### src/rtl/mcu_encode_scheduler_pkg.sv
// Shared types and constants for the MCU encode scheduler, component encoders and bit packer.
package mcu_encode_scheduler_pkg;

  localparam int DCT_TH     = 28;
  localparam int PIPE_LAT   = 5;
  localparam int ADDR_SETUP = 2;
  localparam int XW         = 8;
  localparam int CNT_W      = 8;

  typedef enum logic [1:0] {
    COMP_Y  = 2'd0,
    COMP_CB = 2'd1,
    COMP_CR = 2'd2
  } comp_e;

  typedef enum logic [2:0] {
    S_IDLE  = 3'd0,
    S_SETUP = 3'd1,
    S_BURST = 3'd2,
    S_GAP   = 3'd3,
    S_DRAIN = 3'd4
  } state_e;

  typedef struct packed {
    logic  active;
    comp_e comp;
  } tag_t;

  function automatic comp_e next_comp(input comp_e c);
    case (c)
      COMP_Y:  return COMP_CB;
      COMP_CB: return COMP_CR;
      default: return COMP_Y;
    endcase
  endfunction

endpackage

### src/rtl/mcu_encode_scheduler_if.sv
// Scheduler <-> component encoder bundle: shared read address, burst requests, code returns.
interface mcu_encode_scheduler_if #(
  parameter int XW = 8
);
  logic [XW-1:0] e_x_mcu;
  logic          ereq_y;
  logic          ereq_cb;
  logic          ereq_cr;
  logic [5:0]    elen_y;
  logic [5:0]    elen_cb;
  logic [5:0]    elen_cr;
  logic [31:0]   edata_y;
  logic [31:0]   edata_cb;
  logic [31:0]   edata_cr;

  modport master (
    output e_x_mcu, ereq_y, ereq_cb, ereq_cr,
    input  elen_y, elen_cb, elen_cr, edata_y, edata_cb, edata_cr
  );

  modport slave (
    input  e_x_mcu, ereq_y, ereq_cb, ereq_cr,
    output elen_y, elen_cb, elen_cr, edata_y, edata_cb, edata_cr
  );
endinterface

### src/rtl/mcu_encode_scheduler_tag_pipe.sv
// encode_tag_pipe: DEPTH-deep {active, comp} delay line aligning burst tags with encoder output.
module mcu_encode_scheduler_tag_pipe
  import mcu_encode_scheduler_pkg::*;
#(
  parameter int DEPTH = PIPE_LAT
) (
  input  logic clk,
  input  logic rst,
  input  logic flush_i,
  input  tag_t tag_i,
  output tag_t tag_o
);

  tag_t [DEPTH-1:0] pipe_q;

  // Flush also drops the tag entering this cycle so nothing issued before it survives.
  always_ff @(posedge clk) begin
    if (rst || flush_i) pipe_q <= '0;
    else                pipe_q <= {pipe_q[DEPTH-2:0], tag_i};
  end

  assign tag_o = pipe_q[DEPTH-1];

endmodule

### src/rtl/mcu_encode_scheduler.sv
// Sequences Y/Cb/Cr encoder bursts per MCU row, owns the capture page, merges codes to the packer.
module mcu_encode_scheduler
  import mcu_encode_scheduler_pkg::*;
(
  input  logic                  clk,
  input  logic                  rst,
  input  logic                  row_done_i,
  input  logic [XW-1:0]         h_mcu_i,
  input  logic                  vsync_i,
  input  logic                  out_space_i,
  output logic                  page_o,
  output logic                  code_valid_o,
  output logic [5:0]            code_len_o,
  output logic [31:0]           code_data_o,
  output logic                  row_encoded_o,
  output logic                  busy_o,
  output logic                  overrun_o,
  mcu_encode_scheduler_if.master enc
);

  state_e             state_q, state_d;
  logic [CNT_W-1:0]   cnt_q, cnt_d;
  comp_e              comp_q, comp_d;
  logic [XW-1:0]      x_q, x_d, h_q, h_d, x_inc;
  logic               page_q, page_d, ovr_q, ovr_d;
  logic               flush, row_enc, busy;
  tag_t               tag_in, tag_out;
  logic [5:0]         sel_len;
  logic [31:0]        sel_data;

  assign busy  = (state_q != S_IDLE);
  assign x_inc = x_q + XW'(1);

  always_ff @(posedge clk) begin
    if (rst) begin
      state_q <= S_IDLE;
      cnt_q   <= '0;
      comp_q  <= COMP_Y;
      x_q     <= '0;
      h_q     <= XW'(1);
      page_q  <= 1'b0;
      ovr_q   <= 1'b0;
    end else begin
      state_q <= state_d;
      cnt_q   <= cnt_d;
      comp_q  <= comp_d;
      x_q     <= x_d;
      h_q     <= h_d;
      page_q  <= page_d;
      ovr_q   <= ovr_d;
    end
  end

  always_comb begin
    state_d = state_q;
    cnt_d   = cnt_q;
    comp_d  = comp_q;
    x_d     = x_q;
    h_d     = h_q;
    page_d  = page_q;
    ovr_d   = ovr_q;
    flush   = 1'b0;
    row_enc = 1'b0;

    if (busy && (row_done_i || vsync_i)) ovr_d = 1'b1;

    // A frame boundary mid-row abandons the row; in-flight codes are discarded.
    if (busy && vsync_i) begin
      flush   = 1'b1;
      state_d = S_IDLE;
      cnt_d   = '0;
    end else begin
      case (state_q)
        S_IDLE: begin
          if (row_done_i) begin
            page_d  = ~page_q;
            h_d     = (h_mcu_i == '0) ? XW'(1) : h_mcu_i;
            x_d     = '0;
            comp_d  = COMP_Y;
            cnt_d   = '0;
            state_d = S_SETUP;
          end
        end
        S_SETUP: begin
          if (cnt_q < CNT_W'(ADDR_SETUP - 1)) begin
            cnt_d = cnt_q + CNT_W'(1);
          end else if (out_space_i) begin
            cnt_d   = '0;
            state_d = S_BURST;
          end
        end
        S_BURST: begin
          if (cnt_q == CNT_W'(DCT_TH)) begin
            cnt_d   = '0;
            state_d = S_GAP;
          end else begin
            cnt_d = cnt_q + CNT_W'(1);
          end
        end
        S_GAP: begin
          cnt_d   = '0;
          comp_d  = next_comp(comp_q);
          state_d = S_SETUP;
          if (comp_q == COMP_CR) begin
            x_d = x_inc;
            if (x_inc == h_q) state_d = S_DRAIN;
          end
        end
        S_DRAIN: begin
          if (cnt_q == CNT_W'(PIPE_LAT - 1)) begin
            row_enc = 1'b1;
            cnt_d   = '0;
            state_d = S_IDLE;
          end else begin
            cnt_d = cnt_q + CNT_W'(1);
          end
        end
        default: state_d = S_IDLE;
      endcase
    end
  end

  assign enc.e_x_mcu = x_q;
  assign enc.ereq_y  = (state_q == S_BURST) && (comp_q == COMP_Y);
  assign enc.ereq_cb = (state_q == S_BURST) && (comp_q == COMP_CB);
  assign enc.ereq_cr = (state_q == S_BURST) && (comp_q == COMP_CR);

  always_comb begin
    tag_in        = '0;
    tag_in.active = (state_q == S_BURST);
    tag_in.comp   = comp_q;
  end

  mcu_encode_scheduler_tag_pipe #(.DEPTH(PIPE_LAT)) u_tag_pipe (
    .clk     (clk),
    .rst     (rst),
    .flush_i (flush),
    .tag_i   (tag_in),
    .tag_o   (tag_out)
  );

  always_comb begin
    sel_len  = '0;
    sel_data = '0;
    case (tag_out.comp)
      COMP_Y:  begin sel_len = enc.elen_y;  sel_data = enc.edata_y;  end
      COMP_CB: begin sel_len = enc.elen_cb; sel_data = enc.edata_cb; end
      COMP_CR: begin sel_len = enc.elen_cr; sel_data = enc.edata_cr; end
      default: ;
    endcase
    code_valid_o = tag_out.active && (sel_len != '0);
    code_len_o   = code_valid_o ? sel_len  : '0;
    code_data_o  = code_valid_o ? sel_data : '0;
  end

  assign page_o        = page_q;
  assign row_encoded_o = row_enc;
  assign busy_o        = busy;
  assign overrun_o     = ovr_q;

endmodule

### src/flat_wrapper.sv
// flat-port wrapper written by rule: the top's interface ports become plain ports
module mcu_encode_scheduler_flat import mcu_encode_scheduler_pkg::*;
  (clk, rst, row_done_i, h_mcu_i, vsync_i, out_space_i, page_o, code_valid_o, code_len_o, code_data_o, row_encoded_o, busy_o, overrun_o, enc_e_x_mcu, enc_ereq_y, enc_ereq_cb, enc_ereq_cr, enc_elen_y, enc_elen_cb, enc_elen_cr, enc_edata_y, enc_edata_cb, enc_edata_cr);
  mcu_encode_scheduler_if #(.XW(XW)) enc_i ();
  input  logic clk;
  input  logic rst;
  input  logic row_done_i;
  input  logic [XW-1:0] h_mcu_i;
  input  logic vsync_i;
  input  logic out_space_i;
  output logic page_o;
  output logic code_valid_o;
  output logic [5:0] code_len_o;
  output logic [31:0] code_data_o;
  output logic row_encoded_o;
  output logic busy_o;
  output logic overrun_o;
  output wire logic [$bits(enc_i.e_x_mcu)-1:0] enc_e_x_mcu;
  output wire logic [$bits(enc_i.ereq_y)-1:0] enc_ereq_y;
  output wire logic [$bits(enc_i.ereq_cb)-1:0] enc_ereq_cb;
  output wire logic [$bits(enc_i.ereq_cr)-1:0] enc_ereq_cr;
  input wire logic [$bits(enc_i.elen_y)-1:0] enc_elen_y;
  input wire logic [$bits(enc_i.elen_cb)-1:0] enc_elen_cb;
  input wire logic [$bits(enc_i.elen_cr)-1:0] enc_elen_cr;
  input wire logic [$bits(enc_i.edata_y)-1:0] enc_edata_y;
  input wire logic [$bits(enc_i.edata_cb)-1:0] enc_edata_cb;
  input wire logic [$bits(enc_i.edata_cr)-1:0] enc_edata_cr;
  assign enc_e_x_mcu = enc_i.e_x_mcu;
  assign enc_ereq_y = enc_i.ereq_y;
  assign enc_ereq_cb = enc_i.ereq_cb;
  assign enc_ereq_cr = enc_i.ereq_cr;
  assign enc_i.elen_y = enc_elen_y;
  assign enc_i.elen_cb = enc_elen_cb;
  assign enc_i.elen_cr = enc_elen_cr;
  assign enc_i.edata_y = enc_edata_y;
  assign enc_i.edata_cb = enc_edata_cb;
  assign enc_i.edata_cr = enc_edata_cr;
  mcu_encode_scheduler u_core (.clk(clk), .rst(rst), .row_done_i(row_done_i), .h_mcu_i(h_mcu_i), .vsync_i(vsync_i), .out_space_i(out_space_i), .page_o(page_o), .code_valid_o(code_valid_o), .code_len_o(code_len_o), .code_data_o(code_data_o), .row_encoded_o(row_encoded_o), .busy_o(busy_o), .overrun_o(overrun_o), .enc(enc_i));
endmodule
### config.mk
export PLATFORM = asap7
export DESIGN_NAME = mcu_encode_scheduler_flat
export DESIGN_NICKNAME = d
export VERILOG_FILES = /design/src/rtl/mcu_encode_scheduler_pkg.sv /design/src/rtl/mcu_encode_scheduler_if.sv /design/src/rtl/mcu_encode_scheduler_tag_pipe.sv /design/src/rtl/mcu_encode_scheduler.sv /design/src/flat_wrapper.sv
export SDC_FILE = /design/constraint.sdc
export NUM_CORES = 1
export LEC_CHECK = 0
export BUFFER_PORTS_ARGS = -buffer_cell BUFx2_ASAP7_75t_R
export CORE_MARGIN = 1.5
export CORE_UTILIZATION = 53
export CORNER = WC
export CTS_CLUSTER_DIAMETER = 25
export DETAILED_ROUTE_END_ITERATION = 7
export PLACE_DENSITY = 0.85
export SYNTH_ARGS = -nofsm -noshare
export SYNTH_HDL_FRONTEND = slang
export SYNTH_HIERARCHICAL = 1
export SYNTH_MINIMUM_KEEP_SIZE = 0
export SYNTH_SLANG_ARGS = --single-unit
### constraint.sdc
# times in ps, capacitances in fF
create_clock -name clk -period 700 [get_ports clk]
set_input_delay 70 -clock clk [delete_from_list [all_inputs] [get_ports clk]]
set_output_delay 70 -clock clk [all_outputs]
set_load 10 [all_outputs]
* Yosys cells after proc, flatten, opt, wreduce, memory -nomap -nowiden *
Index checks and enable logic that the tools add are counted.

storage, ports and cells
  bits in registers = 46
  logic and storage cells = 90
  output and inout port bits = 54
  input bits = 127

operators by class
  bitwise operators = 2
  reductions and logical operators = 22
  $add $sub $neg = 2
  eq/ne operators = 18
  $lt $le $gt $ge = 1
  muxes and demuxes = 28

operators with widths
  operator             count
  $pmux 32 s3          1
  $mux 8               7
  $pmux 8 s5           1
  $mux 32              1
  $mux 3               7
  $pmux 6 s3           1
  $add 8x1->8 const B  2
  $pmux 8 s2           1
  $pmux 3 s5           1
  $reduce_and 3->1     3
  $eq 8x3->1 const B   1
  $eq 8x5->1 const B   1
  $eq 8x8->1           1
  $logic_not 8->1      1
  $lt 8x1->1 const B   1
  $pmux 2 s2           2
  $eq 3x2->1 const B   2
  $logic_and 1x1->1    6
  $mux 6               1
  $ne 2x1->1 const B   3
  $ne 2x2->1 const B   3
  $reduce_bool 6->1    1
  $reduce_and 5->1     1
  $reduce_bool 5->1    1
  other kinds (15)     23

* Depth between registers and ports, before layout *
Gate-level depths: netlist of the first run.

  depth after elaboration = 5
  depth in mapped cells = 10

* By module *
The synthesis of the first run kept the hierarchy.

modules (own cells, without submodules)
  module                         instances  cells each  area each (sq um)
  mcu_encode_scheduler           1          411         44.731
  mcu_encode_scheduler_tag_pipe  1          39          7.144

* Least setup slack after synthesis of the first run *
OpenSTA, ideal clock, no wires.

  path type = reg2out
  start point = register u_core.u_tag_pipe.pipe_q (netlist bit u_core/u_tag_pipe/tag_o[1])
  end point = output port code_data_o[22]
  stages on the path, launching flop included = 11
  arrival = 504.5 ps
  required time = 630.0 ps
  setup slack = 125.5 ps
  cells stage by stage = DFFHQNx1 INVx1 BUFx2 BUFx2 AND2x2 AO21x1 AO22x1 OR4x1 OA21x2 BUFx2 AND2x2

on the way
  cells in the longest elaborated chain, start to end = 5
  elaborated cells on any way between the ends = 8

RTL lines
  element                             RTL line                             text
  from (decl)                         mcu_encode_scheduler_tag_pipe.sv:14  tag_t [DEPTH-1:0] pipe_q;
  from (signal assigned)              mcu_encode_scheduler_tag_pipe.sv:19  else pipe_q <= {pipe_q[DEPTH-2:0], tag_i};
  $eq 2x2->1 (tied with other cells)  mcu_encode_scheduler.sv:145          case (tag_out.comp)
  $pmux 6 s3 (*)                      mcu_encode_scheduler.sv:145
  $reduce_bool 6->1 (*)               mcu_encode_scheduler.sv:151          code_valid_o = tag_out.active && (sel_len != '0);
  $logic_and 1x1->1 (*)               mcu_encode_scheduler.sv:151
  via code_valid_o                    flat_wrapper.sv:12                   output logic code_valid_o;
  $mux 32 (*)                         mcu_encode_scheduler.sv:153          code_data_o = code_valid_o ? sel_data : '0;
  to (decl)                           flat_wrapper.sv:14                   output logic [31:0] code_data_o;

The timed path passes the listed nets; every way through them passes the cells marked *.

* Worst setup path in the final report of the first run *
  start point = register u_core.u_tag_pipe.pipe_q (netlist bit u_core/u_tag_pipe/tag_o[1])
  end point = output port code_data_o[9]

on the way
  cells in the longest elaborated chain, start to end = 5
  elaborated cells on any way between the ends = 8

RTL lines
  element                             RTL line
  $eq 2x2->1 (tied with other cells)  mcu_encode_scheduler.sv:145
  $pmux 6 s3                          mcu_encode_scheduler.sv:145
  $reduce_bool 6->1                   mcu_encode_scheduler.sv:151
  $logic_and 1x1->1                   mcu_encode_scheduler.sv:151
  $mux 32 (*)                         mcu_encode_scheduler.sv:153

Mark *: on every way between the ends. The rest lies on a longest branch, timed or not.

==> impl_metrics.tcl, run 1 <==
set metrics [dict create \
    outcome "completed" \
    clkSinkCount 46 \
    final_util_pct 67.78 \
    maxSlewViolCount 0 \
    rsz0062_at_grt "true" \
    die_w_um 12.89 \
    grt_usage_pct 9.463 \
    switching_share_pct 34.66 \
    drv_cap 0 \
    worst_setup_path_start_kind "flop" \
    p_seq_share_pct 41.1 \
    slowest_stage "DFFHQNx1" \
    regToRegSetupSlack_ps 183 \
    grt_pass1_wl_mm 2.063 \
    fin_skew_ps 10.09 \
    p_int_mw 0.1196 \
    setup_ws_ps 19.34 \
    ys_warn_count 34 \
    initial_utilization_pct 54.30 \
    synth_xor_area_share_pct 3.738 \
    synthTopCellsByCount "94 x AND2x2, 55 x AO21x1, 46 x DFFHQNx1" \
    netlist_instances 450 \
    gp_congestion 0.5524 \
    cp-end-kind "output port" \
    postSynth.asyncResetShare_pct 0 \
    hp-start "rst" \
    synth_simple_gate_area_share_pct 34.20 \
    path_clk_slew_ps 68 \
    syn_avg_cell_area_um2 0.1153 \
    finalSetupViolCount 0 \
    clock_path_buffers 2 \
    crit_chain "INVx2 -> INVx2 -> BUFx5 -> AO21x1 -> AO22x1 -> OR4x1 -> OA21x2 -> AND2x2 -> BUFx2" \
    p_per_area_nw_per_um2 2848 \
    worstHoldEndpoint "u_core/enc.e_x_mcu[3]$_SDFFE_PP0P_" \
    vias 4605 \
    ys_seq_area_share_pct 25.86 \
    grt_max_degree 39 \
    slowest_delay_ps 93 \
    min_delay_path_depth 2 \
    power_frac_comb_pct 41.6 \
    grt_pass1_vias 4126 \
    synthTopCellsByArea "DFFHQNx1 26%, AND2x2 16%, AO22x1 9.6%" \
    top_layer "M5" \
    cts_setup_buffers 0 \
    startpoint "u_core/u_tag_pipe/tag_o[1]$_SDFF_PP0_" \
    overflow 0 \
    min_period_ps 680.7 \
    path_buf_inv 4 \
    crit_type "reg2out" \
    area_growth_pct 24.82 \
    r2r-end "u_core/cnt_q[7]$_SDFFE_PP0P_" \
    final_cells 672 \
    ys_types 36 \
    dp_cells 663 \
    synth_comb_area_leader "simple AND/OR/NAND/NOR gates" \
    min_path_type "in2reg" \
    fp.dieArea_um2 166.2 \
    drt_wl_total_mm 1.376 \
    regArea_um2 13.41 \
    detail_route.wl_per_cell_um 2.048 \
    yosys.area_share.adder_pct 0 \
    synth_area_um2 51.88 \
    cts.htree.levels 2 \
    synthMostInstantiatedCell "AND2x2" \
    final_layout_size_suffix_gt1_share_pct 56.33 \
    multi_input_area_um2 33.53 \
    nets 726 \
    root_buffer "BUFx2" \
    synth_compound_area_share_pct 26.50 \
    synthFlopType "DFFHQNx1" \
    drc 0 \
    fillCellCount 518 \
    r2r_cells 6 \
    max_freq_mhz 1469 \
    place_ws_ps 68.11 \
    coreArea_um2 95.53 \
    tightest_slew_ps 177.1 \
    wl_m2_um 519 \
    drtIter0Drc 79 \
    routed_via_density 6.853 \
    crit_fanout 38 \
    cts_tree "built" \
    clk_latency_ps 85 \
    p_sw_mw 0.06391 \
    leakage_nw 918.1 \
    die_h_um 12.89 \
    firstDrtPassIters 4 \
    peakVddDrop_v 0.001343 \
    max_slew_margin_pct 44.64 \
    ios 181 \
    finalPower_mw 0.1844 \
    worstPathArrival_ps 611 \
    holdWs_ps 21.37 \
    numPortBuffers 180 \
    cts_made_buffers 5 \
    worstPathRequired_ps 630 \
    fin_crit_sh_pct 97.24 \
    post-dp-hpwl_mm 1.130 \
    diodes 0 \
    wl_m3_um 566 \
    drtAntennaViolNets 0 \
    synth_top_area_share_pct 25.86 \
    synth_fp_nets 577 \
    pwr-share-clk_pct 17.3 \
    yosys_register_bits 46 \
    post-synth-top-area-cell "DFFHQNx1" \
    worstReg2RegStart "u_core/state_q[2]$_SDFFE_PP0P_" \
    crit_top_cell "INVx2" \
    cp_top_family "buffers and inverters" \
    hold_violations 0 \
    route.m4.wl_um 214 \
    num_rows 36 \
]
[metrics by stage]
step | setup TNS (ps) | instance area [um^2]
CTS | 0 | 64.75
detailed placement | 0 | 63.86
global route | -100.3 | 64.75
finish | 0 | 64.75
floorplan | 0 | 51.88
global placement | 0 | 63.86
[how the worst max path moves through the flow]
stage	to	slack, ps	cells past startpoint
final	code_data_o[9]	19	9
after global routing	code_data_o[1]	-6	9
after CTS	code_data_o[6]	15	9
after detailed placement	code_data_o[6]	68	9
after global placement	code_data_o[2]	80	9
after floorplan	code_data_o[22]	125	10
[power by group through the flow]
stage / clock (mW) / combinational, mW / sequential, mW
6_report: 0.0320 / 0.0767 / 0.0758
2_1_floorplan: 0 / 0.0676 / 0.0758
3_3_place_gp: 0 / 0.0755 / 0.0783
3_5_place_dp: 0 / 0.0763 / 0.0784
4_1_cts: 0.0322 / 0.0766 / 0.0758
5_1_grt: 0.0345 / 0.0800 / 0.0763
[final cells by class]
type | count | share of cell area, %
multi-input cells | 329 | 51.79
repair buffers | 185 | 20.90
flip-flops and latches | 46 | 20.72
well taps | 72 | 3.243
inverters | 32 | 2.207
clock buffers | 7 | 0.9908
clock inverters | 1 | 0.1576
[flip-flops by register name, summed over array words and instances, names as in the netlist]
name / flops
u_core/u_tag_pipe/pipe_q: 12
u_core/cnt_q: 8
u_core/enc.e_x_mcu: 8
u_core/h_q: 8
u_core/state_q: 3
u_core/u_tag_pipe/tag_o: 3
u_core/comp_q: 2
u_core/overrun_o: 1
u_core/page_o: 1
[placed cells by master (no fill, tap or decap), drive strengths merged]
master  count
BUF       192
AND2       94
AO21       55
DFFHQN     46
AO22       38
INV        33
NOR2       25
NAND2      19
AND3       15
OR3        13
OA21       12
OA211       9
XNOR2       9
AOI21       6
OR4         5
AND5        5
OR2         5
AND4        4
OAI21       3
XOR2        3
NAND3       2
NOR3        1
AOI211      1
AO221       1
AO32        1
OR5         1
OA22        1
OAI22       1
[worst reg2reg max path, stage by stage (launching register included)]
cell and delay, ps:
DFFHQNx1 137, AND3x2 67, AO21x1 42, OR5x1 98
OR4x1 73, XOR2x2 54, AND2x2 27
[what timing repair did]
| action | CTS | global route |
|---|---|---|
| pin swaps | 1 | 0 |
| setup endpoints to repair | 33 | 32 |
| gates resized for setup | 3 | 1 |
| hold buffers | 0 | 0 |
| gates cloned | 1 | 0 |
| endpoints found under the hold margin | 0 | 0 |
[kinds of logic (layout without fill, tap and decap cells)]
| kind of cell | count (synthesis) | count (layout) |
|---|---|---|
| AND/OR/NAND/NOR | 189 | 189 |
| AO/OA/AOI/OAI | 127 | 128 |
| buffers and inverters | 76 | 225 |
| flip-flops | 46 | 46 |
| XOR/XNOR | 12 | 12 |
[per-layer routing]
metal  up-vias  track usage [%]
M3         361            17.13
M5           0            3.077
M1        1819                -
M6           0                0
M2        2344            21.75
M7           -                0
M4          81            4.501
(Power assumes the default switching activity.)
==> run 2, diff against run 1 <==
- CORE_UTILIZATION: 53 -> 50
- GPL_TIMING_DRIVEN: not set -> 1
- PLACE_DENSITY: 0.85 -> 0.8
- clock period: 700 -> 730 ps (I/O delays scaled with it)
==> run 2 against run 1 <==
Against the previous run:
- largest cell class unchanged
- die area up 4.6%
- combinational power down 3.4%
- largest power group unchanged
- clock skew up 0.059 ps
- power down 1.9%
- final cell count unchanged
==> impl_metrics.tcl, run 2 (synthesized netlist as in run 1, its figures left out) <==
set metrics [dict create \
    die_h_um 13.19 \
    area_growth_pct 24.70 \
    coreArea_um2 101.4 \
    setup_ws_ps 45.04 \
    cts_made_buffers 5 \
    grt_pass1_vias 4315 \
    fin_setup_tns_ps 0 \
    p_per_area_nw_per_um2 2796 \
    finalSetupViolCount 0 \
    final_common_cell "BUFx2" \
    outcome "completed" \
    worstPathRequired_ps 657 \
    hold_violations 0 \
    die_w_um 13.19 \
    drc 0 \
    max_slew_margin_pct 45.94 \
    maxSlewViolCount 0 \
    final_layout_size_suffix_gt1_share_pct 56.19 \
    routed_via_density 6.722 \
    crit_type "reg2out" \
    leakage_nw 914.4 \
    fin_skew_ps 10.15 \
    grt_pass1_wl_mm 2.160 \
    min_path_type "in2reg" \
    cts_setup_buffers 0 \
    rsz0062_at_grt "false" \
    place_ws_ps 121.5 \
    nets 724 \
    root_buffer "BUFx2" \
    min_period_ps 685.0 \
    vias 4517 \
    fp.dieArea_um2 173.8 \
    overflow 0 \
    peakVddDrop_v 0.001298 \
    numPortBuffers 180 \
    cts_tree "built" \
    crit_fanout 33 \
    drt_wl_total_mm 1.386 \
    post-dp-hpwl_mm 1.166 \
    route.m4.wl_um 188 \
    worst_setup_path_start_kind "flop" \
    tightest_slew_ps 173.0 \
    final_cell_mix "189 x BUFx2, 94 x AND2x2, 55 x AO21x1" \
    clk_latency_ps 85 \
    num_rows 37 \
    top_register "u_core/u_tag_pipe/pipe_q" \
    path_clk_slew_ps 67 \
    cp-end-kind "output port" \
    diodes 0 \
    grt_usage_pct 9.316 \
    ios 181 \
    max_freq_mhz 1460 \
    initial_utilization_pct 51.15 \
    firstDrtPassIters 4 \
    drv_cap 0 \
    wl_m2_um 571 \
    regToRegSetupSlack_ps 214 \
    detail_route.wl_per_cell_um 2.063 \
    clkSinkCount 46 \
    grt_max_degree 34 \
    wl_m3_um 561 \
    largest_reg_flops 12 \
    gp_congestion 0.5508 \
    cts.htree.levels 2 \
    clock_path_buffers 2 \
    worstPathArrival_ps 612 \
    drtAntennaViolNets 0 \
    fin_crit_sh_pct 93.83 \
    drtIter0Drc 51 \
]
## run 2: cell count changes in the layout (fill, tap and decap cells not counted), sizes merged
cell,previous run,this run
BUF,192,191
OA21,12,11
## run 2: power by group
group          internal [mW]  total (mW)  leakage (nW)  switching (mW)
clock network         0.0150      0.0341          14.3          0.0191
registers             0.0672      0.0727           119         0.00535
logic                 0.0356      0.0741           781          0.0377
## run 2: layout make-up
cell class | count | area, um^2
timing repair buffer | 184 | 13.41
clock buffer | 7 | 0.7727
inverter | 32 | 1.429
clock inverter | 1 | 0.07290
sequential | 46 | 13.41
multi-input combinational | 328 | 33.43
fill | 565 | 36.73
tap | 74 | 2.158
## run 2: timing repair
item | in CTS | in global routing
endpoints found under the setup margin | 0 | 32
hold buffers | 0 | 0
resized for setup | 0 | 1
endpoints found under the hold margin | 0 | 0
## run 2: through the flow
stage	utilization (%)	cells	power, mW	hold WS, ps	instance area (um^2)
6_report	63.79	672	0.1809	27.48	64.69
5_1_grt	63.79	672	0.1868	20.87	64.69
4_1_cts	63.77	672	0.1812	24.44	64.68
3_5_place_dp	62.94	664	0.1491	74.74	63.83
3_3_place_gp	62.94	664	0.1476	72.91	63.83
2_1_floorplan	-	450	0.1375	70.55	51.88
## run 2: routing by layer
layer  vias up  GRT usage, %  part of all wire (%)
M1        1813             -                     -
M2        2333         21.95                    41
M3         313         16.32                    40
M4          58         4.592                    14
M5           0         3.016                   4.6
M6           0             0                     0
M7           -             0                     0
## run 2: worst paths after layout
path / start / depth (start not counted) / to
max: u_core/u_tag_pipe/tag_o[1]$_SDFF_PP0_ / 8 / code_data_o[17]
min reg2reg: u_core/u_tag_pipe/pipe_q[1]$_SDFF_PP0_ / 1 / u_core/u_tag_pipe/pipe_q[4]$_SDFF_PP0_
min: rst / 2 / u_core/enc.e_x_mcu[7]$_SDFFE_PP0P_
max reg2reg: u_core/state_q[2]$_SDFFE_PP0P_ / 6 / u_core/cnt_q[7]$_SDFFE_PP0P_
## run 2: critical path, stage by stage, from the launching register on
cell and delay [ps]:
DFFHQNx1 92, INVx2 36, INVx2 36, AND2x2 52, AO22x1 48, OR4x1 59, OA21x2 81, AND2x2 58
BUFx2 55
==> run 3, diff against run 2 <==
- CORE_UTILIZATION: 50 -> 53
- PLACE_DENSITY: 0.8 -> 0.85
- REMOVE_ABC_BUFFERS: not set -> 1
- clock period: 730 -> 798 ps (I/O delays scaled with it)
==> run 3 against run 2 <==
Against the previous run:
- largest cell class unchanged
- die area is 4.4% lower
- critical path depth stayed put
- critical path type unchanged
- critical endpoint is now code_data_o[27]
- non-clock buffer count stayed put
==> impl_metrics.tcl, run 3 (synthesized netlist as in run 1, its figures left out) <==
set metrics [dict create \
    min_delay_path_depth 2 \
    grt_pass1_wl_mm 2.132 \
    p_per_area_nw_per_um2 2654 \
    nets 724 \
    regToRegSetupSlack_ps 285 \
    final_cell_mix "189 x BUFx2, 94 x AND2x2, 55 x AO21x1" \
    top_register "u_core/u_tag_pipe/pipe_q" \
    drtAntennaViolNets 0 \
    largest_reg_flops 12 \
    final_common_cell "BUFx2" \
    gp_congestion 0.5599 \
    place_ws_ps 141.5 \
    grt_pass1_vias 4273 \
    cts_made_buffers 5 \
    clkSinkCount 46 \
    hold_buffers 0 \
    max_freq_mhz 1324 \
    worst_setup_path_start_kind "flop" \
    num_rows 36 \
    post-dp-hpwl_mm 1.187 \
    crit_chain "INVx1 -> INVx3 -> AND2x2 -> AO22x1 -> OR4x1 -> OA21x2 -> AND2x2 -> BUFx2" \
    finalSetupViolCount 0 \
    holdWs_ps 33.53 \
    routed_via_density 6.818 \
    slowest_delay_ps 88 \
    root_buffer "BUFx2" \
    vias 4568 \
    cts.htree.levels 2 \
    coreArea_um2 95.53 \
    maxSlewViolCount 0 \
    drtIter0Drc 91 \
    area_growth_pct 25.10 \
    leakage_nw 920.3 \
    fin_skew_ps 10.10 \
    numPortBuffers 180 \
    min_path_type "in2reg" \
    worstPathArrival_ps 676 \
    clock_path_buffers 2 \
    path_clk_slew_ps 68 \
    fp.dieArea_um2 166.2 \
    hold_violations 0 \
    firstDrtPassIters 3 \
    fin_crit_sh_pct 94.66 \
    die_w_um 12.89 \
    initial_utilization_pct 54.30 \
    drt_wl_total_mm 1.420 \
    ios 181 \
    fillCellCount 543 \
    fin_setup_tns_ps 0 \
    grt_usage_pct 9.890 \
    outcome "completed" \
    crit_type "reg2out" \
    setup_ws_ps 42.65 \
    max_slew_margin_pct 47.01 \
    drc 0 \
    drv_cap 0 \
    grt_max_degree 34 \
    cp-end-kind "output port" \
    min_period_ps 755.3 \
    die_h_um 12.89 \
    cts_tree "built" \
    slowest_stage "DFFHQNx1" \
    peakVddDrop_v 0.001356 \
    crit_top_cell "AND2x2" \
    placed_area_um2 63.77 \
    crit_fanout 33 \
    clk_latency_ps 87 \
    tightest_slew_ps 169.6 \
    r2r_cells 6 \
    overflow 0 \
    final_layout_size_suffix_gt1_share_pct 56.02 \
    detail_route.wl_per_cell_um 2.119 \
    final_cell_area_um2 64.90 \
    diodes 0 \
    worstPathRequired_ps 718 \
    rsz0062_at_grt "false" \
]
## run 3: changes by cell type in the layout (fill, tap and decap cells not counted)
cell,before,now
INVx5,0,1
INVx2,2,0
BUFx10,2,1
INVx1,30,31
BUFx24,0,1
## run 3: report_power, final
group	switching (mW)	total (mW)	internal (mW)	leakage, nW
combinational	0.0344	0.0677	0.0326	780
sequential	0.00487	0.0665	0.0615	119
clock	0.0182	0.0380	0.0198	20.6
## run 3: critical path: cells and delay by family, from the launching register on
family | cells | cell delay (ps)
buffers and inverters | 3 | 182
AND/OR/NAND/NOR | 3 | 178
AO/OA/AOI/OAI | 2 | 130
flip-flops | 1 | 88
## run 3: metrics by stage
step / utilization [%] / power (mW) / std cells
after global routing: 67.93 / 0.1777 / 670
after CTS: 67.92 / 0.1724 / 670
final: 67.93 / 0.1722 / 670
after detailed placement: 66.76 / 0.1361 / 662
after floorplan: - / 0.1206 / 406
after global placement: 66.76 / 0.1351 / 662
## run 3: what timing repair did
item                                    CTS  global route
gates resized for setup                   0             1
endpoints found under the setup margin    0            19
setup buffers                             0             0
## run 3: final timing paths
check	startpoint	to
hold / removal	h_mcu_i[5]	u_core/h_q[5]$_SDFFE_PP0P_
setup / recovery	u_core/u_tag_pipe/tag_o[1]$_SDFF_PP0_	code_data_o[27]
setup reg to reg	u_core/state_q[1]$_SDFFE_PP0P_	u_core/cnt_q[7]$_SDFFE_PP0P_
hold reg to reg	u_core/u_tag_pipe/pipe_q[0]$_SDFF_PP0_	u_core/u_tag_pipe/pipe_q[3]$_SDFF_PP0_
## run 3: final cells by class
cell class	instances	area (um^2)	share of cell area (%)
multi-input combinational	328	33.43	51.52
inverter	32	1.429	2.202
tap	72	2.100	3.235
clock buffer	7	1.006	1.550
timing repair buffer	184	13.41	20.67
clock inverter	1	0.1021	0.1573
sequential	46	13.41	20.67
## run 3: per-layer routing
metal  wire length [um]  GRT usage (%)  share of wire [%]  vias to the layer above
M7                    0              0                  0                        -
M6                    0              0                  0                        0
M5                   68          3.496                4.8                        0
M4                  211          4.884                 15                       63
M3                  618          19.07                 44                      338
M2                  522          20.96                 37                     2354
M1                    -              -                  -                     1813
